==> config.mk <==
export PLATFORM = asap7
export DESIGN_NAME = eagle_guard_ctrl
export DESIGN_NICKNAME = d
export VERILOG_FILES = /design/src/rtl/eagle_guard_ctrl.sv
export SDC_FILE = /design/constraint.sdc
export NUM_CORES = 1
export LEC_CHECK = 0
export ABC_AREA = 1
export BUFFER_PORTS_ARGS = -buffer_cell BUFx4_ASAP7_75t_R
export CAP_MARGIN = 0
export CORE_ASPECT_RATIO = 0.8
export CORE_MARGIN = 1
export CORE_UTILIZATION = 50
export CORNER = WC
export CTS_BUF_LIST = BUFx4_ASAP7_75t_R BUFx8_ASAP7_75t_R
export DETAILED_ROUTE_END_ITERATION = 6
export PLACE_DENSITY = 0.84
export REMOVE_ABC_BUFFERS = 1
export SETUP_SLACK_MARGIN = 50.0
export SKIP_CTS_REPAIR_TIMING = 1
export SLEW_MARGIN = 40
export SYNTH_ARGS = -nofsm -noshare
export SYNTH_HDL_FRONTEND = slang
export SYNTH_SLANG_ARGS = --single-unit
==> constraint.sdc <==
# times in ps, capacitances in fF
create_clock -name clk_50MHz -period 980 [get_ports clk_50MHz]
set_input_delay 49 -clock clk_50MHz [delete_from_list [all_inputs] [get_ports clk_50MHz]]
set_output_delay 49 -clock clk_50MHz [all_outputs]
set_load 0.5 [all_outputs]
==> src/rtl/eagle_guard_ctrl.sv <==
// Eagle (base) damage controller: per-frame bullet/eagle overlap test and the
// alive -> hit-flash -> destroyed -> game-over life cycle, with restart.
module eagle_guard_ctrl #(
  parameter int EAGLE_SIZE   = 32,
  parameter int BULLET_SIZE  = 4,
  parameter int HIT_POINTS   = 3,
  parameter int FLASH_FRAMES = 30,
  parameter int BLINK_FRAMES = 4,
  parameter int OVER_FRAMES  = 120
) (
  input  logic       clk_50MHz,
  input  logic       reset,
  input  logic       refresh_tick,
  input  logic       restart,
  input  logic [9:0] x_eagle,
  input  logic [9:0] y_eagle,
  input  logic [9:0] x_enemy_bullet,
  input  logic [9:0] y_enemy_bullet,
  input  logic       enemy_bullet_valid,
  input  logic [9:0] x_tank_bullet,
  input  logic [9:0] y_tank_bullet,
  input  logic       tank_bullet_valid,
  output logic       enemy_bullet_hit,
  output logic       tank_bullet_hit,
  output logic [1:0] hits_left,
  output logic       eagle_visible,
  output logic       eagle_destroyed,
  output logic       game_over
);

  localparam int CNT_MAX = (OVER_FRAMES > FLASH_FRAMES) ? OVER_FRAMES : FLASH_FRAMES;
  localparam int CNT_W   = $clog2(CNT_MAX + 1);
  localparam int BLK_W   = $clog2(BLINK_FRAMES + 1);

  localparam logic [CNT_W-1:0] FLASH_LAST = CNT_W'(FLASH_FRAMES - 1);
  localparam logic [CNT_W-1:0] OVER_LAST  = CNT_W'(OVER_FRAMES - 1);
  localparam logic [BLK_W-1:0] BLINK_LAST = BLK_W'(BLINK_FRAMES - 1);
  localparam logic [1:0]       HP_FULL    = 2'(HIT_POINTS);

  typedef enum logic [1:0] {ALIVE, FLASH, DESTROYED, OVER} state_t;

  state_t           state_q;
  logic [1:0]       hits_q;
  logic             vis_q;
  logic             dest_q;
  logic             over_q;
  logic             enemy_hit_q;
  logic             tank_hit_q;
  logic [CNT_W-1:0] cnt_q;
  logic [BLK_W-1:0] blink_q;

  logic enemy_ovl;
  logic tank_ovl;

  // Coordinates widened to 11 bits so box edges near 1023 never wrap.
  function automatic logic overlap(input logic [9:0] bx, input logic [9:0] by,
                                   input logic [9:0] xe, input logic [9:0] ye);
    logic [10:0] bx_w, by_w, xe_w, ye_w;
    bx_w = {1'b0, bx};
    by_w = {1'b0, by};
    xe_w = {1'b0, xe};
    ye_w = {1'b0, ye};
    return (bx_w < xe_w + 11'(EAGLE_SIZE)) && (bx_w + 11'(BULLET_SIZE) > xe_w) &&
           (by_w < ye_w + 11'(EAGLE_SIZE)) && (by_w + 11'(BULLET_SIZE) > ye_w);
  endfunction

  assign enemy_ovl = enemy_bullet_valid &&
                     overlap(x_enemy_bullet, y_enemy_bullet, x_eagle, y_eagle);
  assign tank_ovl  = tank_bullet_valid &&
                     overlap(x_tank_bullet, y_tank_bullet, x_eagle, y_eagle);

  always_ff @(posedge clk_50MHz or negedge reset) begin
    if (!reset) begin
      state_q     <= ALIVE;
      hits_q      <= HP_FULL;
      vis_q       <= 1'b1;
      dest_q      <= 1'b0;
      over_q      <= 1'b0;
      enemy_hit_q <= 1'b0;
      tank_hit_q  <= 1'b0;
      cnt_q       <= '0;
      blink_q     <= '0;
    end else if (restart) begin
      state_q     <= ALIVE;
      hits_q      <= HP_FULL;
      vis_q       <= 1'b1;
      dest_q      <= 1'b0;
      over_q      <= 1'b0;
      enemy_hit_q <= 1'b0;
      tank_hit_q  <= 1'b0;
      cnt_q       <= '0;
      blink_q     <= '0;
    end else begin
      enemy_hit_q <= 1'b0;
      tank_hit_q  <= 1'b0;
      if (refresh_tick) begin
        // The eagle and its wreck both stop bullets; only game-over lets them pass.
        if (state_q != OVER) begin
          enemy_hit_q <= enemy_ovl;
          tank_hit_q  <= tank_ovl;
        end
        case (state_q)
          ALIVE: begin
            if ((enemy_ovl || tank_ovl) && hits_q != 2'd0) begin
              hits_q  <= hits_q - 2'd1;
              cnt_q   <= '0;
              blink_q <= '0;
              if (hits_q == 2'd1) begin
                state_q <= DESTROYED;
                dest_q  <= 1'b1;
                vis_q   <= 1'b1;
              end else begin
                state_q <= FLASH;
                vis_q   <= 1'b0;
              end
            end
          end
          FLASH: begin
            if (cnt_q == FLASH_LAST) begin
              state_q <= ALIVE;
              vis_q   <= 1'b1;
              cnt_q   <= '0;
              blink_q <= '0;
            end else begin
              cnt_q <= cnt_q + CNT_W'(1);
              if (blink_q == BLINK_LAST) begin
                blink_q <= '0;
                vis_q   <= ~vis_q;
              end else begin
                blink_q <= blink_q + BLK_W'(1);
              end
            end
          end
          DESTROYED: begin
            if (cnt_q == OVER_LAST) begin
              state_q <= OVER;
              over_q  <= 1'b1;
              cnt_q   <= '0;
            end else begin
              cnt_q <= cnt_q + CNT_W'(1);
            end
          end
          OVER: begin
            state_q <= OVER;
          end
          default: begin
            state_q <= ALIVE;
          end
        endcase
      end
    end
  end

  assign enemy_bullet_hit = enemy_hit_q;
  assign tank_bullet_hit  = tank_hit_q;
  assign hits_left        = hits_q;
  assign eagle_visible    = vis_q;
  assign eagle_destroyed  = dest_q;
  assign game_over        = over_q;

endmodule
Yosys cells after proc, flatten, opt, wreduce, memory -nomap -nowiden
Cells that the tools add are included.
- flip-flop bits (word level): 19
- bits in latches: 0
- bits in writable memories: 0
- bits in read-only memories: 0
- output and inout bits: 7
- word-level logic and storage cells: 111
- memories kept: 0
- add/subtract/negate cells: 9
- $mul: 0
- divide/modulo/power cells: 0
- magnitude comparators: 8
- eq/ne operators: 12
- shifts and indexed selects: 0
- mux-type cells: 45
- bitwise logic cells: 1
- reduce and logical (&&, ||, !) cells: 27
- operator list (operator ; count):
    adder 10 x 3 -> 11 bit (second input constant) ; 4
    > comparator 11 x 10 -> 1 bit ; 4
    < comparator 10 x 11 -> 1 bit ; 4
    2-to-1 mux 7 bit ; 5
    adder 10 x 6 -> 11 bit (second input constant) ; 2
    2-to-1 mux 1 bit ; 21
    one-hot mux 7 bit (3 select lines) ; 1
    2-to-1 mux 2 bit ; 10
    2-to-1 mux 3 bit ; 5
    nonzero test 2 bit ; 7
    AND reduction 3 bit ; 4
    AND reduction 4 bit ; 3
    logical AND 1 bit ; 9
    inequality test 3 bit (second input constant) ; 3
    one-hot mux 2 bit (4 select lines) ; 1
    adder 7 x 1 -> 7 bit (second input constant) ; 1
    == test 7 x 5 -> 1 bit (second input constant) ; 1
    == test 7 bit (second input constant) ; 1
    one-hot mux 3 bit (2 select lines) ; 1
    == test 2 x 1 -> 1 bit (second input constant) ; 2
    == test 2 bit (second input constant) ; 2
    inequality test 4 bit (second input constant) ; 1
    nonzero test 4 bit ; 1
    adder 3 x 1 -> 3 bit (second input constant) ; 1
    8 further kinds ; 8

Longest topological paths before layout
- depth after elaboration: 12
- mapped depth: 18
- depth with buffers taken out: 18

Worst setup path after synthesis
OpenSTA, ideal clock, no wires.
- path type: input to register
- start: input y_eagle[6]
- end: register cnt_q[4]
- data arrival time: 507.0 ps
- data required time: 943.6 ps
- path slack: 436.6 ps
- stages: 16
- cell sequence: BUFx3 > NAND3x2 > NAND2x1 > AND2x2 > AO21x1 > AOI21x1 > OAI21x1 > NOR2x1 > OAI21x1 > NOR2x1 > NAND2x1 > NAND2x1 > AOI21x1 > AOI21x1 > NAND2x1 > NAND2x1
- longest elaborated chain between the ends: 9
- elaborated cells between the ends (all ways): 15
- those cells by class: add/sub: 1; order compare: 4; eq/ne: 1; reduce/logical: 9
- RTL lines (what ; RTL line ; RTL):
    start, declared ; 16 ; input logic [9:0] y_eagle,
    adder 10 x 6 -> 11 bit ; 64 ; (by_w < ye_w + 11'(EAGLE_SIZE)) && (by_w + 11'(BULLET_SIZE) > ye_w);
    < comparator 10 x 11 -> 1 bit ; 64 ;
    logical AND 1 bit ; 63 ; return (bx_w < xe_w + 11'(EAGLE_SIZE)) && (bx_w + 11'(BULLET_SIZE) > xe_w) &&
    logical AND 1 bit ; 64 ;
    logical AND 1 bit (on tied branches) ; 67, 69 ;
    logical OR 1 bit (*) ; 104 ; if ((enemy_ovl || tank_ovl) && hits_q != 2'd0) begin
    logical AND 1 bit (*) ; 104 ;
    inequality test 3 bit (no line) (*) ; - ;
    AND reduction 3 bit (no line) (*) ; - ;
    end signal, assigned ; 125 ; cnt_q <= cnt_q + CNT_W'(1);
    end signal, assigned ; 140 ; cnt_q <= cnt_q + CNT_W'(1);
    end, declared ; 49 ; logic [CNT_W-1:0] cnt_q;
Mark *: on every way between the ends. The rest lies on a longest branch, timed or not.
A chain may end at the register's enable or synchronous reset.

Worst setup path in the final report
- start: input x_enemy_bullet[4]
- end: register state_q[1]
- longest elaborated chain between the ends: 10
- elaborated cells between the ends (all ways): 11
- those cells by class: add/sub: 1; order compare: 2; eq/ne: 1; reduce/logical: 7
- RTL lines (what ; RTL line ; RTL):
    start, declared ; 17 ; input logic [9:0] x_enemy_bullet,
    adder 10 x 3 -> 11 bit ; 63 ;
    > comparator 11 x 10 -> 1 bit ; 63 ;
    logical AND 1 bit (*) (2 in a row) ; 63 ;
    logical AND 1 bit (*) ; 64 ;
    logical AND 1 bit (*) ; 67 ; assign enemy_ovl = enemy_bullet_valid &&
    logical OR 1 bit (*) ; 104 ;
    logical AND 1 bit (*) ; 104 ;
    inequality test 3 bit (no line) (*) ; - ;
    AND reduction 4 bit (no line) (*) ; - ;
    end signal, assigned ; 109 ; state_q <= DESTROYED;
    end signal, assigned ; 113 ; state_q <= FLASH;
    end signal, assigned ; 120 ; state_q <= ALIVE;
    end, declared ; 42 ; state_t state_q;
Marked as above.

==> flow_summary_export.csv <==
group,metric,value,unit
run_status,status,"finished clean",
setup_path,cpMaxStageDelayCell,"NOR3x1",
setup_path,crit_buf_inv,2,
cells_and_area,final_core_util,58.7,%
detailed_routing,wl_m3,573,um
detailed_routing,drc,0,
timing,fmax,1800,MHz
setup_path,crit_path_end_kind,"flip-flop",
setup_path,crit_start,"x_enemy_bullet[4]",
placement,preCtsSetupSlack,342,ps
clock_tree,h-tree-depth,1,
setup_path,timing.rr.start,"state_q[1]",
synthesis,synth_top_area_share,13.2,%
detailed_routing,drt_pass1_iterations,4,
synthesis,synthTopCellsByArea,"NAND2x1, DFFASRHQNx1, OAI21x1",
detailed_routing,top_layer,"M5",
synthesis,ys_warn_count,1,
setup_path,rrSetupSlack,439,ps
detailed_routing,m2Wirelength,433,um
cells_and_area,area_growth,14.2,%
timing,final_min_period_over_clock_period,56.7,%
setup_path,path_common_cell,"NAND2x2",
grt,grt_pass1_wl,1.94,mm
clock_tree,cts_made_buffers,3,
timing,worst_pin_slew,179,ps
synthesis,syn_area,62.1,sq um
grt,grt_max_degree,20,
synthesis,syn_area_per_cell,0.111,sq um
placement,dp_hpwl,1.04,mm
clock_tree,cts_root_buf,"BUFx4",
timing,finalWorstSetupSlack,424,ps
setup_path,arrival,598,ps
synthesis,synth_seq_cells,19,
detailed_routing,drt-total-wl,1.16,mm
detailed_routing,first_iter_violations,50,
clock_tree,clock_path_buffers,2,
setup_path,start_kind,"input port",
timing,setup_viol,0,
hold_path,hold_path_class,"input port to asynchronous set/reset pin",
synthesis,yosysSeqAreaShare,11.6,%
clock_tree,cts_tree,"built",
floorplanning,ioPinCount,73,
floorplanning,die_area,173,sq um
power,power,101,uW
setup_path,worst-path-max-fanout,11,
cells_and_area,nets,706,
floorplanning,core,121,sq um
grt,grt_pass1_vias,4627,
placement,io_buffers,72,
power,leakage,696,nW
cells_and_area,fillers,631,
synthesis,synthFlopType,"DFFASRHQNx1",
setup_path,worstSetupPathType,"input port to flip-flop",
timing,tns,0,ps
setup_path,cp.required,1022,ps
clock_tree,clock_latency,73,ps
floorplanning,die_w,14.5,um
detailed_routing,vias_per_cell,6.60,
floorplanning,fp.dieH,12.0,um
cells_and_area,drive_above_1_share,29.4,%
detailed_routing,avgRoutedWirePerCell,1.63,um
floorplanning,initial_utilization,51.4,%
timing,slew_violations,0,
clock_tree,clk_pin_slew,31,ps
grt,grt-ovfl-total,0,
setup_path,crit_chain,"BUFx4, NAND2x2, NOR2x1, NAND2x2, INVx4, NAND2x2, NOR2x1, OAI21x1, NAND2x2, NOR2x2, NAND2x2, NAND2x1, NOR2x1, NAND2x1, AOI21x1, NOR3x1, OAI21x1, NAND2x1",
setup_path,slowest_delay,90,ps
power,ir_drop,0.654,mV
synthesis,async_flop_share,100,%
detailed_routing,wl_m4,100,um
flow_run,max_cap_viol_count,0,
setup_path,reg2reg_depth,9,
setup_path,r2r-end,"cnt_q[5]",
clock_tree,cts_sinks,19,
floorplanning,num_rows,36,
timing,clock_skew,3.93,ps
cells_and_area,layout_commonest_cell,"NAND2x1",
detailed_routing,ant_nets,0,
cells_and_area,antennaDiodeCount,0,
detailed_routing,num_vias,4690,
cells_and_area,layout_common_cells,"NAND2x1, INVx1, BUFx4, NOR2x1, OAI21x1",
timing,worst_slew_margin_rel,43.9,%
power,pwr_density_cell,1420,nW/um^2
synthesis,synthDistinctLibCells,42,
synthesis,yosys.area.top_type,"NAND2x1",
placement,gp_congestion,0.568,
grt,track_usage,8.33,%
timing,final-hold-violation-count,0,
synthesis,netlist_instances,559,
setup_path,cp_top_family,"simple AND/OR/NAND/NOR gates",
timing,rsz0062_at_grt,"false",
timing,layout_min_cycle_time,556,ps
==> state kept, by name, summed over array words and instances, names as in the netlist <==
signal            count
cnt_q                 7
blink_q               3
hits_left             2
state_q               2
eagle_destroyed       1
eagle_visible         1
enemy_bullet_hit      1
game_over             1
tank_bullet_hit       1
==> logic make-up after synthesis <==
family,synth area share [%]
compound gates,26.3
flops,11.6
fa+ha+maj,2.75
buf+inv,9.80
other cells,0.0705
xor+xnor,9.84
simple gates,39.7
==> worst max path at each step <==
stage          slack [ps]  cells past startpoint          to
2_1_floorplan         431                     17  blink_q[0]
3_3_place_gp          360                     18  blink_q[0]
3_5_place_dp          342                     18    cnt_q[5]
4_1_cts               426                     18  state_q[1]
5_1_grt               403                     18  state_q[1]
6_report              424                     18  state_q[1]
==> Yosys cell counts, types with 8 or more instances <==
cell,instances
DFFASRHQNx1,19
NAND3x1,14
OAI21x1,54
AND2x2,22
NAND2x2,8
XOR2x2,33
INVx1,92
NOR3x1,9
NAND2x1,94
OA21x2,15
NOR2x1,56
AOI21x1,41
MAJx2,13
AO21x1,11
AND3x1,10
==> stage by stage <==
step / hold slack [ps] / area, sq um / std cells
2_1_floorplan: 6.16 / 60.9 / 562
3_3_place_gp: 66.9 / 70.4 / 706
3_5_place_dp: 67.1 / 70.4 / 706
4_1_cts: -17.6 / 70.8 / 710
5_1_grt: 3.29 / 70.9 / 711
6_report: 4.76 / 70.9 / 711
==> power by group <==
group	switching [mW]	leakage [nW]	total, mW	internal (mW)
sequential	0.00285	37.8	0.0190	0.0162
combinational	0.0401	651	0.0708	0.0301
clock	0.00521	6.60	0.0109	0.00573
==> final cells by class <==
type	instances	area [sq um]	area share, %
sequential	19	7.20	10.2
tap	72	2.10	2.96
tie	19	0.831	1.17
multi-input combinational	430	48.7	68.8
inverter	94	4.17	5.88
clock buffer	4	0.408	0.576
timing repair buffer	73	7.42	10.5
==> routing by layer <==
metal | global-route usage [%] | vias up
M3 | 17.9 | 208
M1 | - | 1941
M5 | 1.84 | 0
M2 | 18.8 | 2492
M6 | 0 | 0
M7 | 0 | -
M4 | 1.69 | 49
Note: power is estimated with default switching activity, not from simulation.
